===== src/rtl/nn_seq_pkg.sv =====
// nn_seq_pkg: shared constants and types for the nn_sample_sequencer slice.
//   DATA_W  - feature / result word width
//   NUM_IN  - network inputs per sample (x1..x6)
//   NUM_OUT - network outputs per sample (y1..y3)
//   IDX_W   - staging write-index width
//   seq_state_e - engine FSM encoding
package nn_seq_pkg;

  localparam int unsigned DATA_W  = 32;
  localparam int unsigned NUM_IN  = 6;
  localparam int unsigned NUM_OUT = 3;
  localparam int unsigned IDX_W   = $clog2(NUM_IN);

  typedef logic [DATA_W-1:0] word_t;

  typedef enum logic [1:0] {
    ST_IDLE  = 2'd0,
    ST_LOAD  = 2'd1,
    ST_START = 2'd2,
    ST_WAIT  = 2'd3
  } seq_state_e;

endpackage


===== src/rtl/nn_sample_sequencer_if.sv =====
// nn_sample_sequencer_if: every non-clock signal of the sequencer.
//   in_*  : valid/ready feature-word stream into the staging buffer
//   nn_*  : start/done handshake and x/y buses of the Neural_network
//   out_* : valid/ready result slot with sequence tag
//   busy / timeout_err : status
// modport master = sequencer side, modport slave = environment side.
interface nn_sample_sequencer_if #(
  parameter int unsigned SEQ_W = 8
);
  import nn_seq_pkg::*;

  logic             in_valid_x70;
  logic             in_ready_x70;
  word_t            in_data_x70;
  logic             nn_start_x70;
  logic             nn_done_x70;
  word_t            nn_x1_x70, nn_x2_x70, nn_x3_x70;
  word_t            nn_x4_x70, nn_x5_x70, nn_x6_x70;
  word_t            nn_y1_x70, nn_y2_x70, nn_y3_x70;
  logic             out_valid_x70;
  logic             out_ready_x70;
  word_t            out_y1_x70, out_y2_x70, out_y3_x70;
  logic [SEQ_W-1:0] out_seq_x70;
  logic             busy_x70;
  logic             timeout_err_x70;

  modport master (
    input  in_valid_x70, in_data_x70, nn_done_x70,
           nn_y1_x70, nn_y2_x70, nn_y3_x70, out_ready_x70,
    output in_ready_x70, nn_start_x70,
           nn_x1_x70, nn_x2_x70, nn_x3_x70, nn_x4_x70, nn_x5_x70, nn_x6_x70,
           out_valid_x70, out_y1_x70, out_y2_x70, out_y3_x70, out_seq_x70,
           busy_x70, timeout_err_x70
  );

  modport slave (
    output in_valid_x70, in_data_x70, nn_done_x70,
           nn_y1_x70, nn_y2_x70, nn_y3_x70, out_ready_x70,
    input  in_ready_x70, nn_start_x70,
           nn_x1_x70, nn_x2_x70, nn_x3_x70, nn_x4_x70, nn_x5_x70, nn_x6_x70,
           out_valid_x70, out_y1_x70, out_y2_x70, out_y3_x70, out_seq_x70,
           busy_x70, timeout_err_x70
  );

endinterface


===== src/rtl/nn_seq_stage_buf.sv =====
// nn_seq_stage_buf: 6 x 32-bit staging buffer for one network sample.
//   clk_i, rst_i   - clock, async active-high reset
//   in_valid_i     - word valid; in_ready_o = buffer not full
//   in_data_i      - word, written to slot[idx] in x1..x6 order
//   clr_i          - engine has copied the sample out; reopen the buffer
//   full_o         - six words held
//   slot_o         - staged words, slot_o[0] = x1
module nn_seq_stage_buf
  import nn_seq_pkg::*;
(
  input  logic                           clk_i,
  input  logic                           rst_i,
  input  logic                           in_valid_i,
  input  word_t                          in_data_i,
  input  logic                           clr_i,
  output logic                           in_ready_o,
  output logic                           full_o,
  output logic [NUM_IN-1:0][DATA_W-1:0]  slot_o
);

  logic [IDX_W-1:0]               idx_q;
  logic                           full_q;
  logic [NUM_IN-1:0][DATA_W-1:0]  slot_q;
  logic                           accept_s;

  assign accept_s   = in_valid_i & ~full_q;
  assign in_ready_o = ~full_q;
  assign full_o     = full_q;
  assign slot_o     = slot_q;

  // Fill slots in order; the sixth word wraps the index and closes the buffer.
  // A clear can only arrive while full, so it never races an accept.
  always_ff @(posedge clk_i or posedge rst_i) begin
    if (rst_i) begin
      idx_q  <= '0;
      full_q <= 1'b0;
      slot_q <= '0;
    end else begin
      if (accept_s) begin
        slot_q[idx_q] <= in_data_i;
        if (idx_q == IDX_W'(NUM_IN - 1)) begin
          idx_q  <= '0;
          full_q <= 1'b1;
        end else begin
          idx_q <= idx_q + IDX_W'(1);
        end
      end else if (clr_i) begin
        full_q <= 1'b0;
      end
    end
  end

endmodule


===== src/rtl/nn_sample_sequencer.sv =====
// nn_sample_sequencer: front-end that packs six feature words into a sample,
// launches the Neural_network, and captures its three results with a tag.
//   clk_x70, reset_x70 - clock, async active-high reset
//   bus (master)       - stream in, network handshake/buses, result slot, status
// Parameters: SEQ_W (tag width), START_PULSE (1..15 start cycles),
//   TIMEOUT_CYC (WAIT watchdog limit).
// Optional build macro NN_SEQ_TIMEOUT_EN: enables the WAIT watchdog and the
// sticky timeout_err; without it timeout_err is 0 and WAIT never expires.
module nn_sample_sequencer
  import nn_seq_pkg::*;
#(
  parameter int unsigned SEQ_W       = 8,
  parameter int unsigned START_PULSE = 2,
  parameter int unsigned TIMEOUT_CYC = 4096
) (
  input  logic                  clk_x70,
  input  logic                  reset_x70,
  nn_sample_sequencer_if.master bus
);

  localparam int unsigned PULSE_W = 4;

  logic [NUM_IN-1:0][DATA_W-1:0]  stage_s;
  logic                           stage_full_s;
  logic                           stage_ready_s;
  logic                           launch_s;
  logic                           done_rise_s;
  logic                           wd_expire_s;

  seq_state_e                     state_q;
  logic [NUM_IN-1:0][DATA_W-1:0]  nn_x_q;
  logic [NUM_OUT-1:0][DATA_W-1:0] out_y_q;
  logic [SEQ_W-1:0]               seq_q;
  logic [SEQ_W-1:0]               seq_d;
  logic [SEQ_W-1:0]               out_seq_q;
  logic [PULSE_W-1:0]             pulse_cnt_q;
  logic                           nn_start_q;
  logic                           out_valid_q;
  logic                           busy_q;
  logic                           done_prev_q;
  logic                           timeout_err_s;

  // The result slot is free if empty or being drained this cycle; launching
  // only then guarantees the slot is empty when the network finishes.
  assign launch_s    = (state_q == ST_IDLE) & stage_full_s &
                       (~out_valid_q | bus.out_ready_x70);
  assign done_rise_s = bus.nn_done_x70 & ~done_prev_q;
  assign seq_d       = seq_q + SEQ_W'(1);

  nn_seq_stage_buf u_stage (
    .clk_i      (clk_x70),
    .rst_i      (reset_x70),
    .in_valid_i (bus.in_valid_x70),
    .in_data_i  (bus.in_data_x70),
    .clr_i      (launch_s),
    .in_ready_o (stage_ready_s),
    .full_o     (stage_full_s),
    .slot_o     (stage_s)
  );

`ifdef NN_SEQ_TIMEOUT_EN
  localparam int unsigned WD_W = $clog2(TIMEOUT_CYC + 1);

  logic [WD_W-1:0] wait_cnt_q;
  logic            timeout_err_q;

  assign wd_expire_s   = (wait_cnt_q == WD_W'(TIMEOUT_CYC - 1)) & ~done_rise_s;
  assign timeout_err_s = timeout_err_q;

  // Count WAIT cycles of the current sample; the error flag is sticky.
  always_ff @(posedge clk_x70 or posedge reset_x70) begin
    if (reset_x70) begin
      wait_cnt_q    <= '0;
      timeout_err_q <= 1'b0;
    end else if (state_q == ST_WAIT) begin
      wait_cnt_q <= wait_cnt_q + WD_W'(1);
      if (wd_expire_s) begin
        timeout_err_q <= 1'b1;
      end
    end else begin
      wait_cnt_q <= '0;
    end
  end
`else
  assign wd_expire_s   = 1'b0;
  assign timeout_err_s = 1'b0;
`endif

  // Engine FSM with registered outputs. The sample is copied to the network
  // inputs on the IDLE->LOAD edge so x1..x6 are already valid during LOAD.
  always_ff @(posedge clk_x70 or posedge reset_x70) begin
    if (reset_x70) begin
      state_q     <= ST_IDLE;
      nn_x_q      <= '0;
      out_y_q     <= '0;
      seq_q       <= '0;
      out_seq_q   <= '0;
      pulse_cnt_q <= '0;
      nn_start_q  <= 1'b0;
      out_valid_q <= 1'b0;
      busy_q      <= 1'b0;
      done_prev_q <= 1'b1;
    end else begin
      done_prev_q <= bus.nn_done_x70;
      if (out_valid_q && bus.out_ready_x70) begin
        out_valid_q <= 1'b0;
      end
      case (state_q)
        ST_IDLE: begin
          if (launch_s) begin
            nn_x_q  <= stage_s;
            busy_q  <= 1'b1;
            state_q <= ST_LOAD;
          end
        end
        ST_LOAD: begin
          nn_start_q  <= 1'b1;
          pulse_cnt_q <= '0;
          state_q     <= ST_START;
        end
        ST_START: begin
          if (pulse_cnt_q == PULSE_W'(START_PULSE - 1)) begin
            nn_start_q <= 1'b0;
            state_q    <= ST_WAIT;
          end else begin
            pulse_cnt_q <= pulse_cnt_q + PULSE_W'(1);
          end
        end
        ST_WAIT: begin
          if (done_rise_s) begin
            out_y_q     <= {bus.nn_y3_x70, bus.nn_y2_x70, bus.nn_y1_x70};
            out_seq_q   <= seq_q;
            out_valid_q <= 1'b1;
            seq_q       <= seq_d;
            busy_q      <= 1'b0;
            state_q     <= ST_IDLE;
          end else if (wd_expire_s) begin
            // Sample dropped, but its tag is consumed.
            seq_q   <= seq_d;
            busy_q  <= 1'b0;
            state_q <= ST_IDLE;
          end
        end
        default: begin
          nn_start_q <= 1'b0;
          busy_q     <= 1'b0;
          state_q    <= ST_IDLE;
        end
      endcase
    end
  end

  assign bus.in_ready_x70    = stage_ready_s;
  assign bus.nn_start_x70    = nn_start_q;
  assign bus.nn_x1_x70       = nn_x_q[0];
  assign bus.nn_x2_x70       = nn_x_q[1];
  assign bus.nn_x3_x70       = nn_x_q[2];
  assign bus.nn_x4_x70       = nn_x_q[3];
  assign bus.nn_x5_x70       = nn_x_q[4];
  assign bus.nn_x6_x70       = nn_x_q[5];
  assign bus.out_valid_x70   = out_valid_q;
  assign bus.out_y1_x70      = out_y_q[0];
  assign bus.out_y2_x70      = out_y_q[1];
  assign bus.out_y3_x70      = out_y_q[2];
  assign bus.out_seq_x70     = out_seq_q;
  assign bus.busy_x70        = busy_q;
  assign bus.timeout_err_x70 = timeout_err_s;

endmodule

===== src/flat_wrapper.sv =====
// flat-port wrapper written by rule: the top's interface ports become plain ports
module nn_sample_sequencer_flat import nn_seq_pkg::*;
#(
  parameter int unsigned SEQ_W       = 8,
  parameter int unsigned START_PULSE = 2,
  parameter int unsigned TIMEOUT_CYC = 4096
)
  (clk_x70, reset_x70, bus_in_valid_x70, bus_in_data_x70, bus_nn_done_x70, bus_nn_y1_x70, bus_nn_y2_x70, bus_nn_y3_x70, bus_out_ready_x70, bus_in_ready_x70, bus_nn_start_x70, bus_nn_x1_x70, bus_nn_x2_x70, bus_nn_x3_x70, bus_nn_x4_x70, bus_nn_x5_x70, bus_nn_x6_x70, bus_out_valid_x70, bus_out_y1_x70, bus_out_y2_x70, bus_out_y3_x70, bus_out_seq_x70, bus_busy_x70, bus_timeout_err_x70);
  nn_sample_sequencer_if #(.SEQ_W(SEQ_W)) bus_i ();
  input  logic clk_x70;
  input  logic reset_x70;
  input wire logic [$bits(bus_i.in_valid_x70)-1:0] bus_in_valid_x70;
  input wire logic [$bits(bus_i.in_data_x70)-1:0] bus_in_data_x70;
  input wire logic [$bits(bus_i.nn_done_x70)-1:0] bus_nn_done_x70;
  input wire logic [$bits(bus_i.nn_y1_x70)-1:0] bus_nn_y1_x70;
  input wire logic [$bits(bus_i.nn_y2_x70)-1:0] bus_nn_y2_x70;
  input wire logic [$bits(bus_i.nn_y3_x70)-1:0] bus_nn_y3_x70;
  input wire logic [$bits(bus_i.out_ready_x70)-1:0] bus_out_ready_x70;
  output wire logic [$bits(bus_i.in_ready_x70)-1:0] bus_in_ready_x70;
  output wire logic [$bits(bus_i.nn_start_x70)-1:0] bus_nn_start_x70;
  output wire logic [$bits(bus_i.nn_x1_x70)-1:0] bus_nn_x1_x70;
  output wire logic [$bits(bus_i.nn_x2_x70)-1:0] bus_nn_x2_x70;
  output wire logic [$bits(bus_i.nn_x3_x70)-1:0] bus_nn_x3_x70;
  output wire logic [$bits(bus_i.nn_x4_x70)-1:0] bus_nn_x4_x70;
  output wire logic [$bits(bus_i.nn_x5_x70)-1:0] bus_nn_x5_x70;
  output wire logic [$bits(bus_i.nn_x6_x70)-1:0] bus_nn_x6_x70;
  output wire logic [$bits(bus_i.out_valid_x70)-1:0] bus_out_valid_x70;
  output wire logic [$bits(bus_i.out_y1_x70)-1:0] bus_out_y1_x70;
  output wire logic [$bits(bus_i.out_y2_x70)-1:0] bus_out_y2_x70;
  output wire logic [$bits(bus_i.out_y3_x70)-1:0] bus_out_y3_x70;
  output wire logic [$bits(bus_i.out_seq_x70)-1:0] bus_out_seq_x70;
  output wire logic [$bits(bus_i.busy_x70)-1:0] bus_busy_x70;
  output wire logic [$bits(bus_i.timeout_err_x70)-1:0] bus_timeout_err_x70;
  assign bus_i.in_valid_x70 = bus_in_valid_x70;
  assign bus_i.in_data_x70 = bus_in_data_x70;
  assign bus_i.nn_done_x70 = bus_nn_done_x70;
  assign bus_i.nn_y1_x70 = bus_nn_y1_x70;
  assign bus_i.nn_y2_x70 = bus_nn_y2_x70;
  assign bus_i.nn_y3_x70 = bus_nn_y3_x70;
  assign bus_i.out_ready_x70 = bus_out_ready_x70;
  assign bus_in_ready_x70 = bus_i.in_ready_x70;
  assign bus_nn_start_x70 = bus_i.nn_start_x70;
  assign bus_nn_x1_x70 = bus_i.nn_x1_x70;
  assign bus_nn_x2_x70 = bus_i.nn_x2_x70;
  assign bus_nn_x3_x70 = bus_i.nn_x3_x70;
  assign bus_nn_x4_x70 = bus_i.nn_x4_x70;
  assign bus_nn_x5_x70 = bus_i.nn_x5_x70;
  assign bus_nn_x6_x70 = bus_i.nn_x6_x70;
  assign bus_out_valid_x70 = bus_i.out_valid_x70;
  assign bus_out_y1_x70 = bus_i.out_y1_x70;
  assign bus_out_y2_x70 = bus_i.out_y2_x70;
  assign bus_out_y3_x70 = bus_i.out_y3_x70;
  assign bus_out_seq_x70 = bus_i.out_seq_x70;
  assign bus_busy_x70 = bus_i.busy_x70;
  assign bus_timeout_err_x70 = bus_i.timeout_err_x70;
  nn_sample_sequencer #(.SEQ_W(SEQ_W), .START_PULSE(START_PULSE), .TIMEOUT_CYC(TIMEOUT_CYC)) u_core (.clk_x70(clk_x70), .reset_x70(reset_x70), .bus(bus_i));
endmodule

===== config.mk =====
export PLATFORM = asap7
export DESIGN_NAME = nn_sample_sequencer_flat
export DESIGN_NICKNAME = d
export VERILOG_FILES = /design/src/rtl/nn_seq_pkg.sv /design/src/rtl/nn_sample_sequencer_if.sv /design/src/rtl/nn_seq_stage_buf.sv /design/src/rtl/nn_sample_sequencer.sv /design/src/flat_wrapper.sv
export SDC_FILE = /design/constraint.sdc
export NUM_CORES = 1
export LEC_CHECK = 0
export ABC_AREA = 1
export BUFFER_PORTS_ARGS = -buffer_cell BUFx2_ASAP7_75t_R
export CAP_MARGIN = 10
export CORE_ASPECT_RATIO = 0.9
export CORE_MARGIN = 1.2
export CORE_UTILIZATION = 48
export CORNER = TC
export CTS_CLUSTER_DIAMETER = 8
export DETAILED_ROUTE_END_ITERATION = 16
export GPL_TIMING_DRIVEN = 0
export PLACE_DENSITY = 0.81
export RECOVER_POWER = 100
export SLEW_MARGIN = 20
export SYNTH_ARGS = -nofsm -noshare
export SYNTH_HDL_FRONTEND = slang
export SYNTH_SLANG_ARGS = --single-unit

===== constraint.sdc =====
# times in ps, capacitances in fF
create_clock -name clk_x70 -period 2190 [get_ports clk_x70]
set_clock_uncertainty 5 [all_clocks]
set_input_delay 438 -clock clk_x70 [delete_from_list [all_inputs] [get_ports clk_x70]]
set_output_delay 438 -clock clk_x70 [all_outputs]
set_load 10 [all_outputs]

==> impl_metrics.tcl, run 1 <==
set metrics [dict create \
    avgViaCountPerCell 6.713 \
    setup_viol 0 \
    cts_tree "done" \
    hp-class "flop to flop" \
    ys_seq_area_frac 0.5974 \
    clkTransAtPathRegs_ps 15 \
    m2_usage 0.2490 \
    synth_common_cells "510 x DFFASRHQNx1, 318 x INVx1, 298 x AO21x1, 218 x NOR2x1, 175 x NAND2x1" \
    async_flop_share 1.000 \
    leakage_nw 255.9 \
    die_w_um 29.77 \
    yosysTopAreaCellShare 0.5974 \
    htreeDepth 2 \
    path_delay_family "buffers and inverters" \
    rows 90 \
    fin_crit_ps 1357 \
    wl_m3_um 3708 \
    postCtsSetupRepairBufs 0 \
    overflow 0 \
    diodes 0 \
    hold_ws_ps 51.79 \
    crit_required_ps 2268 \
    gp_congestion 0.5969 \
    grt_max_degree 86 \
    cts.sink_count 510 \
    synth_cell_type_count 26 \
    syn_area_um2 323.6 \
    grt_pass1_vias 20500 \
    yosys_register_bits 510 \
    port_buffers 400 \
    intPower_w 0.0008234 \
    switching_power_w 0.0007305 \
    dr_wl_m4_um 1195 \
    critPathMaxStageDelay_ps 230 \
    track_usage 0.1136 \
    path_buf_inv 6 \
    wl_m2_um 2410 \
    maxClockFrequency_ghz 0.7369 \
    netlist_instances 2075 \
    fin_crit_sh 0.6196 \
    fin_util 0.5965 \
    ios 434 \
    wl_um 7710 \
    synth_top_area_cell "DFFASRHQNx1" \
    coreArea_um2 664.0 \
    syn2layout_area_growth_pct 22.37 \
    power_frac_comb 0.487 \
    cts_hold_repair.buffers 0 \
    yosys_warnings 1 \
    slew_headroom -1.036 \
    cts_resized 0 \
    drt-initial-drc-count 652 \
    ir_drop_uv 2344 \
    yosysMostFrequentCell "DFFASRHQNx1" \
    worstMarginPinSlew_ps 651.6 \
    dr.pass1.iters 4 \
    start_util 0.4874 \
    cts_max_path_buffers 3 \
    cp_cell_sequence "BUFx2 > INVx1 > BUFx2 > BUFx2 > BUFx2 > BUFx24" \
    dp_hpwl_um 6065 \
    fin_cells 3278 \
    drc 0 \
    gr-usage-m4 0.04884 \
    synth_ff_type "DFFASRHQNx1" \
    fp.dieArea_um2 804.8 \
    status "finished, violations left" \
    drive_gt1_frac 0.2310 \
    synth_area_leaders "DFFASRHQNx1 60%, AO21x1 8.1%, NOR2x1 5.9%" \
    dp_cells 3216 \
    top_usage_layer "M2" \
    slew_violations 459 \
    clkPwrFrac 0.149 \
    fin_area_um2 396.1 \
    rsz0062_at_grt "false" \
    switching_share 0.4700 \
    crit_path_end_kind "asynchronous set/reset pin" \
    dpl_cell_area_um2 384.4 \
    final_nets 3160 \
    start_kind "primary input" \
    synth_area_per_cell_um2 0.1560 \
    seqPwrFrac 0.364 \
    cap_violations 1 \
    cts_buffers 35 \
    hold_viol_final 0 \
    grt_pass1_wl_um 11620 \
    crit_type "primary input to asynchronous set/reset pin" \
    clk_latency_ps 94 \
    grtUsagem3 0.2280 \
    wl_per_cell_um 2.352 \
    cp_common_cell "BUFx2" \
    die_y_um 27.03 \
    crit_arrival_ps 1435 \
    timing.setup.tns_ps 0 \
    clockRootBuffer "BUFx8" \
    postRouteAntennaNets 0 \
    p_per_area_nw_per_um2 3924 \
    violations "capacitance limit, slew limit" \
    crit_fanout 85 \
    dr_total_vias 22006 \
    crit_slowest_cell "INVx1" \
]
area by class of cell:
| class | count | area (um^2) |
|---|---|---|
| fill | 3164 | 267.9 |
| sequential | 510 | 193.3 |
| multi-input combinational | 1088 | 101.8 |
| timing repair buffer | 406 | 29.96 |
| tie | 511 | 22.35 |
| inverter | 319 | 13.95 |
| buffer | 156 | 12.95 |
| clock buffer | 42 | 11.71 |
| tap | 226 | 6.590 |
| clock inverter | 20 | 3.455 |
final timing paths:
check                                       from                         to  slack (ps)  cells after the start
min reg2reg                  u_core.bus.busy_x70        u_core.bus.busy_x70          52                      1
min                          u_core.bus.busy_x70        u_core.bus.busy_x70          52                      1
max                                    reset_x70         u_core.done_prev_q         833                      6
max reg2reg                u_core.u_stage.full_o  u_core.u_stage.slot_o[97]        1849                      7
min in group asynchronous              reset_x70   u_core.bus.nn_x5_x70[19]         490                      2
max in group clk_x70       u_core.u_stage.full_o           bus_in_ready_x70        1517                      1
worst register-to-register path, stage by stage (launching register included):
cell         delay, ps
DFFASRHQNx1         85
NAND2x1             46
NOR2x1              33
AND2x2              29
BUFx2               37
BUFx2               51
NAND2x1             28
OAI21x1             14
registers in the layout, indices dropped and copies added (netlist names), 2 cells and up:
signal,cells
u_core.bus.nn_x1_x70,32
u_core.bus.nn_x2_x70,32
u_core.bus.nn_x3_x70,32
u_core.bus.nn_x4_x70,32
u_core.bus.nn_x5_x70,32
u_core.bus.nn_x6_x70,32
u_core.bus.out_seq_x70,8
u_core.bus.out_y1_x70,32
u_core.bus.out_y2_x70,32
u_core.bus.out_y3_x70,32
u_core.pulse_cnt_q,4
u_core.seq_q,8
u_core.state_q,2
u_core.u_stage.idx_q,3
u_core.u_stage.slot_o,192
cell usage in the layout (no fill, tap or decap), types with 4 or more instances in the layout:
cell         count
AO21x1         298
BUFx6f          19
INVx1          319
OAI21x1        133
BUFx3            7
INVx3            4
TIEHIx1        510
OR2x2           33
BUFx8            8
NAND2x1        177
XOR2x2           5
AND3x1         131
AOI21x1         40
AND2x2           9
OA21x2          33
BUFx2          534
BUFx16f         30
NAND3x1          6
NOR2x1         218
DFFASRHQNx1    510
stage by stage:
stage	total power [W]	setup WS [ps]
3_3_place_gp	0.001328	446.4
4_1_cts	0.001563	1510
5_1_grt	0.001595	753.7
2_1_floorplan	0.001176	777.5
3_5_place_dp	0.001335	1447
6_report	0.001554	833.0
cell families after synthesis:
kind of cell	share of synthesized area
flops	0.5974
xor+xnor	0.002478
simple gates	0.1581
other cells	0.0002703
buf+inv	0.08762
compound gates	0.1542
layer usage:
metal  vias to the layer above  share of wire
M1                        7811              -
M2                       12004           0.31
M3                        1829           0.48
M4                         360           0.15
M5                           2          0.051
M6                           0              0
M7                           -              0
power groups by stage:
stage	Sequential [W]	Clock [W]	Combinational [W]
finish	0.000565	0.000231	0.000757
detailed placement	0.000572	0	0.000763
CTS	0.000565	0.000232	0.000765
global route	0.000572	0.000240	0.000782
floorplan	0.000565	0	0.000611
global placement	0.000574	0	0.000754
(Power assumes the default switching activity.)
==> inputs of run 2 (changes only) <==
--- a/config.mk
+++ b/config.mk
@@ -15,7 +15,7 @@
 export CTS_CLUSTER_DIAMETER = 8
 export DETAILED_ROUTE_END_ITERATION = 16
 export GPL_TIMING_DRIVEN = 0
-export PLACE_DENSITY = 0.81
+export PLACE_DENSITY = 0.78
 export RECOVER_POWER = 100
 export SLEW_MARGIN = 20
 export SYNTH_ARGS = -nofsm -noshare
==> constraint.sdc (replaced) <==
# times in ps, capacitances in fF
create_clock -name clk_x70 -period 1390 [get_ports clk_x70]
set_clock_uncertainty 5 [all_clocks]
set_input_delay 278 -clock clk_x70 [delete_from_list [all_inputs] [get_ports clk_x70]]
set_output_delay 278 -clock clk_x70 [all_outputs]
set_load 10 [all_outputs]
==> run 2 against run 1 <==
The run ends with slew limit unresolved. Power up 58%. Non-clock buffer count unchanged. Design area fell by 0.17%. Clock power up 59%. Sequential power is 58% higher. Via count is 0.44% higher. Sequential share of layout area is 0.085 points higher. Critical path type unchanged. Critical endpoint is now u_core.bus.nn_x1_x70[4].
==> impl_metrics.tcl, run 2 (synthesis results as in run 1) <==
set metrics [dict create \
    hold_viol_final 0 \
    cp_cell_sequence "BUFx2 > INVx1 > BUFx2 > BUFx2" \
    p_per_area_nw_per_um2 6196 \
    drt-initial-drc-count 455 \
    overflow 0 \
    slew_headroom -0.3427 \
    dp_cells 3216 \
    dr.pass1.iters 5 \
    violations "slew limit" \
    clk_latency_ps 92 \
    switching_power_w 0.001142 \
    power_frac_comb 0.487 \
    rows 90 \
    final_nets 3159 \
    postCtsSetupRepairBufs 0 \
    crit_arrival_ps 804 \
    cts_buffers 34 \
    dr_total_vias 22102 \
    critPathMaxStageDelay_ps 198 \
    postRouteAntennaNets 0 \
    largest_reg_flops 192 \
    seqPwrFrac 0.364 \
    cts_resized 0 \
    crit_type "primary input to asynchronous set/reset pin" \
    syn2layout_area_growth_pct 22.16 \
    status "finished, violations left" \
    grt_pass1_wl_um 11700 \
    wl_um 7766 \
    grt_pass1_vias 20784 \
    clockRootBuffer "BUFx8" \
    cts.sink_count 510 \
    cp_common_cell "BUFx2" \
    cts_tree "done" \
    fin_crit_sh 0.4985 \
    dpl_cell_area_um2 384.4 \
    clkPwrFrac 0.150 \
    ios 434 \
    die_y_um 27.03 \
    track_usage 0.1145 \
    htreeDepth 2 \
    leakage_nw 255.4 \
    worstMarginPinSlew_ps 429.7 \
    start_kind "primary input" \
    rsz0062_at_grt "false" \
    gp_congestion 0.5718 \
    setup_viol 0 \
    dp_hpwl_um 6029 \
    switching_share 0.4663 \
    clkTransAtPathRegs_ps 16 \
    wl_per_cell_um 2.370 \
    fin_area_um2 395.4 \
    intPower_w 0.001307 \
    fin_cells 3277 \
    crit_path_end_kind "asynchronous set/reset pin" \
    crit_slowest_cell "BUFx2" \
    fin_crit_ps 692.9 \
    final_common_cell "BUFx2" \
    cts_max_path_buffers 3 \
    drc 0 \
    port_buffers 400 \
    avgViaCountPerCell 6.745 \
    drive_gt1_frac 0.2307 \
    cts_hold_repair.buffers 0 \
    maxClockFrequency_ghz 1.443 \
    crit_fanout 90 \
    post-place-ws_ps 879.7 \
    layout_common_cells "535 x BUFx2, 510 x DFFASRHQNx1, 510 x TIEHIx1, 319 x INVx1, 298 x AO21x1" \
    r2r_cells 6 \
    holdPathStages 1 \
    slew_violations 506 \
    die_w_um 29.77 \
    setup_ws_ps 697.1 \
    hp-class "flop to flop" \
    diodes 0 \
    cap_violations 0 \
    start_util 0.4874 \
    ir_drop_uv 3974 \
    fp.dieArea_um2 804.8 \
    grt_max_degree 94 \
    coreArea_um2 664.0 \
    crit_required_ps 1501 \
]
## run 2: power groups by stage
stage / sequential [W] / combinational [W] / clock, W
2_1_floorplan: 0.000891 / 0.000962 / 0
3_3_place_gp: 0.000905 / 0.00119 / 0
3_5_place_dp: 0.000901 / 0.00120 / 0
4_1_cts: 0.000891 / 0.00121 / 0.000368
5_1_grt: 0.000902 / 0.00123 / 0.000380
6_report: 0.000891 / 0.00119 / 0.000367
## run 2: worst paths after layout
path | startpoint | endpoint | slack, ps
max reg2reg | u_core.state_q[1] | u_core.bus.nn_x2_x70[0] | 1048
max in group clk_x70 | u_core.u_stage.full_o | bus_in_ready_x70 | 883
min | u_core.bus.out_seq_x70[0] | u_core.bus.out_seq_x70[0] | 52
min reg2reg | u_core.bus.out_seq_x70[0] | u_core.bus.out_seq_x70[0] | 52
min in group asynchronous | reset_x70 | u_core.bus.out_y3_x70[1] | 212
max | reset_x70 | u_core.bus.nn_x1_x70[4] | 697
## run 2: per-layer routing
| metal | global-route usage | wire [um] | vias up |
|---|---|---|---|
| M1 | - | - | 7809 |
| M2 | 0.2523 | 2497 | 12209 |
| M3 | 0.2290 | 3743 | 1719 |
| M4 | 0.04618 | 1081 | 365 |
| M5 | 0.03844 | 443 | 0 |
| M6 | 0 | 0 | 0 |
| M7 | 0 | 0 | - |
## run 2: per-stage QoR
| step | utilization | setup TNS (ps) | total power [W] | hold slack (ps) |
|---|---|---|---|---|
| 4_1_cts | 0.6013 | 0 | 0.002465 | 52.47 |
| 6_report | 0.5955 | 0 | 0.002450 | 52.12 |
| 2_1_floorplan | - | 0 | 0.001853 | 49.82 |
| 5_1_grt | 0.5955 | 0 | 0.002515 | 54.02 |
| 3_3_place_gp | 0.5748 | -112.7 | 0.002094 | 51.88 |
| 3_5_place_dp | 0.5789 | 0 | 0.002102 | 52.14 |
## run 2: worst max-delay path, delay by kind of cell
| family | cells | cell delay (ps) |
|---|---|---|
| buf+inv | 4 | 420 |
## run 2: final cells by class
class                           instances  area (um^2)
Buffer                                156        12.95
Clock buffer                           48        12.79
Clock inverter                         13        2.056
Fill cell                            3290        268.6
Inverter                              319        13.95
Multi-Input combinational cell       1088        101.8
Sequential cell                       510        193.3
Tap cell                              226        6.590
Tie cell                              511        22.35
Timing Repair Buffer                  406        29.60
==> inputs of run 3 (changes only) <==
--- a/config.mk
+++ b/config.mk
@@ -5,7 +5,7 @@
 export SDC_FILE = /design/constraint.sdc
 export NUM_CORES = 1
 export LEC_CHECK = 0
-export ABC_AREA = 1
+export ABC_AREA = 0
 export BUFFER_PORTS_ARGS = -buffer_cell BUFx2_ASAP7_75t_R
 export CAP_MARGIN = 10
 export CORE_ASPECT_RATIO = 0.9
@@ -15,7 +15,7 @@
 export CTS_CLUSTER_DIAMETER = 8
 export DETAILED_ROUTE_END_ITERATION = 16
 export GPL_TIMING_DRIVEN = 0
-export PLACE_DENSITY = 0.78
+export PLACE_DENSITY = 0.81
 export RECOVER_POWER = 100
 export SLEW_MARGIN = 20
 export SYNTH_ARGS = -nofsm -noshare
==> constraint.sdc (replaced) <==
# times in ps, capacitances in fF
create_clock -name clk_x70 -period 610 [get_ports clk_x70]
set_clock_uncertainty 5 [all_clocks]
set_input_delay 122 -clock clk_x70 [delete_from_list [all_inputs] [get_ports clk_x70]]
set_output_delay 122 -clock clk_x70 [all_outputs]
set_load 10 [all_outputs]
==> run 3 against run 2 <==
The run ends with capacitance limit, slew limit unresolved. Combinational power grew 100%. Critical endpoint is now u_core.u_stage.slot_o[145]. Die area down 1.2%. Register-to-register slack worse by 780 ps. Power rose by 110%. Sequential power increased by 120%. Setup slack worse by 570 ps. Flip-flop and latch count did not move. Wire length is 1.3% higher. Global-route usage up 0.25 points. First-iteration DRC count rose by 12%. Clock power is 130% higher. Sequential share of layout area about the same. Critical path type unchanged.
==> impl_metrics.tcl, run 3 <==
set metrics [dict create \
    cts.sink_count 510 \
    crit_type "primary input to asynchronous set/reset pin" \
    async_flop_share 1.000 \
    fin_util 0.6000 \
    yosysTopAreaCellShare 0.6052 \
    hp-class "primary input to flop" \
    htreeDepth 2 \
    wl_m3_um 3865 \
    diodes 0 \
    dr.pass1.iters 4 \
    dp_hpwl_um 5950 \
    leakage_nw 280.7 \
    wl_per_cell_um 2.443 \
    drive_gt1_frac 0.3460 \
    final_nets 3103 \
    yosys_warnings 1 \
    crit_required_ps 727 \
    final_common_cell "BUFx2" \
    synth_cell_type_count 30 \
    postRouteAntennaNets 0 \
    port_buffers 432 \
    die_w_um 29.59 \
    track_usage 0.1171 \
    cap_violations 1 \
    worstMarginPinSlew_ps 670.0 \
    grt_pass1_vias 20922 \
    cts_tree "done" \
    critPathMaxStageDelay_ps 185 \
    clk_latency_ps 95 \
    cts_buffers 34 \
    synth_ff_type "DFFASRHQNx1" \
    drc 0 \
    setup_viol 0 \
    synth_area_leaders "DFFASRHQNx1 61%, OA21x2 9.6%, AOI21x1 7.1%" \
    slew_headroom -1.094 \
    clockRootBuffer "BUFx8" \
    p_per_area_nw_per_um2 13140 \
    grt_max_degree 127 \
    ir_drop_uv 7107 \
    layout_common_cells "565 x BUFx2, 510 x DFFASRHQNx1, 510 x TIEHIx1, 310 x INVx1, 301 x OA21x2" \
    hold_viol_final 0 \
    status "finished, violations left" \
    cts_max_path_buffers 3 \
    wl_um 7866 \
    cp_common_cell "BUFx2" \
    cts_resized 0 \
    syn_area_um2 319.4 \
    start_util 0.4849 \
    start_kind "primary input" \
    crit_arrival_ps 601 \
    synth_top_area_cell "DFFASRHQNx1" \
    fin_crit_ps 484.3 \
    slew_violations 318 \
    fin_crit_sh 0.7939 \
    yosys_register_bits 510 \
    cp_cell_sequence "BUFx2 > CKINVDCx14 > BUFx24 > BUFx2" \
    gp_congestion 0.5820 \
    fp.dieArea_um2 795.3 \
    rows 90 \
    drt-initial-drc-count 509 \
    avgViaCountPerCell 6.925 \
    wl_m2_um 2452 \
    dr_wl_m4_um 1269 \
    ios 434 \
    ys_seq_area_frac 0.6052 \
    synth_area_per_cell_um2 0.1606 \
    postCtsSetupRepairBufs 0 \
    die_y_um 26.87 \
    cts_hold_repair.buffers 0 \
    coreArea_um2 658.7 \
    overflow 0 \
    largest_reg_flops 192 \
    yosysMostFrequentCell "DFFASRHQNx1" \
    dr_total_vias 22297 \
    grt_pass1_wl_um 11860 \
    path_buf_inv 4 \
    crit_path_end_kind "asynchronous set/reset pin" \
    timing.setup.tns_ps 0 \
    rsz0062_at_grt "false" \
    crit_fanout 126 \
    netlist_instances 1989 \
    maxClockFrequency_ghz 2.065 \
    path_delay_family "buffers and inverters" \
    violations "capacitance limit, slew limit" \
    clkTransAtPathRegs_ps 17 \
    synth_common_cells "510 x DFFASRHQNx1, 309 x INVx1, 301 x OA21x2, 204 x NAND2x1" \
    syn2layout_area_growth_pct 23.72 \
    crit_slowest_cell "BUFx2" \
]
## run 3: stage by stage
stage	setup slack [ps]	total power, W	hold slack (ps)	std cells	instance area, um^2
final	125.7	0.005194	27.63	3220	395.2
after global routing	124.7	0.005328	23.41	3220	395.2
after CTS	251.7	0.005212	23.82	3220	397.4
after detailed placement	244.1	0.004387	53.00	3160	381.9
after global placement	-38.24	0.004363	52.61	3156	379.9
after floorplan	89.33	0.003880	51.11	2498	341.8
## run 3: report_power, final
group          internal, W  leakage, nW  switching [W]  total, W
Clock             0.000440         21.8       0.000393  0.000834
Combinational     0.000795          160        0.00161   0.00241
Sequential         0.00165         98.4       0.000297   0.00195
## run 3: worst reg2reg max path, stage delays in order, from the launching register on
cell and delay (ps):
DFFASRHQNx1 77, INVx1 45, OR5x1 54, BUFx2 43, BUFx2 52, NAND2x1 25
OA21x2 24
## run 3: routing by layer
metal  part of all wire  GRT usage
M7                    0          0
M6                    0          0
M5                0.035    0.02656
M4                 0.16    0.04992
M3                 0.49     0.2376
M2                 0.31     0.2635
## run 3: cells by family (layout without fill, tap and decap cells)
logic type,Yosys count,in the layout,synth area share
AOI/OAI and AO/OA,506,506,0.1710
xor gates and xnor gates,8,8,0.004016
buffers and inverters,441,937,0.07517
DFF,510,510,0.6052
other,2,511,0.0002738
and+or+nand+nor,522,522,0.1444
## run 3: final cells by class
| class | instances | area [um^2] |
|---|---|---|
| Buffer | 129 | 9.433 |
| Clock buffer | 44 | 12.15 |
| Clock inverter | 16 | 3.324 |
| Fill cell | 3121 | 263.5 |
| Inverter | 312 | 14.03 |
| Multi-Input combinational cell | 1036 | 101.9 |
| Sequential cell | 510 | 193.3 |
| Tap cell | 226 | 6.590 |
| Tie cell | 511 | 22.35 |
| Timing Repair Buffer | 436 | 32.15 |
## run 3: worst paths after layout
kind                                          start                          to  slack [ps]  cells after the start
max                                       reset_x70  u_core.u_stage.slot_o[145]         126                      4
min                                 bus_nn_done_x70          u_core.done_prev_q          28                      1
max reg2reg                   u_core.u_stage.full_o  u_core.u_stage.slot_o[108]         265                      6
min reg2reg                u_core.bus.nn_x4_x70[18]    u_core.bus.nn_x4_x70[18]          52                      1
max in group clk_x70        u_core.bus.nn_x4_x70[6]            bus_nn_x4_x70[6]         251                      2
min in group asynchronous                 reset_x70     u_core.bus.nn_x2_x70[3]          36                      2
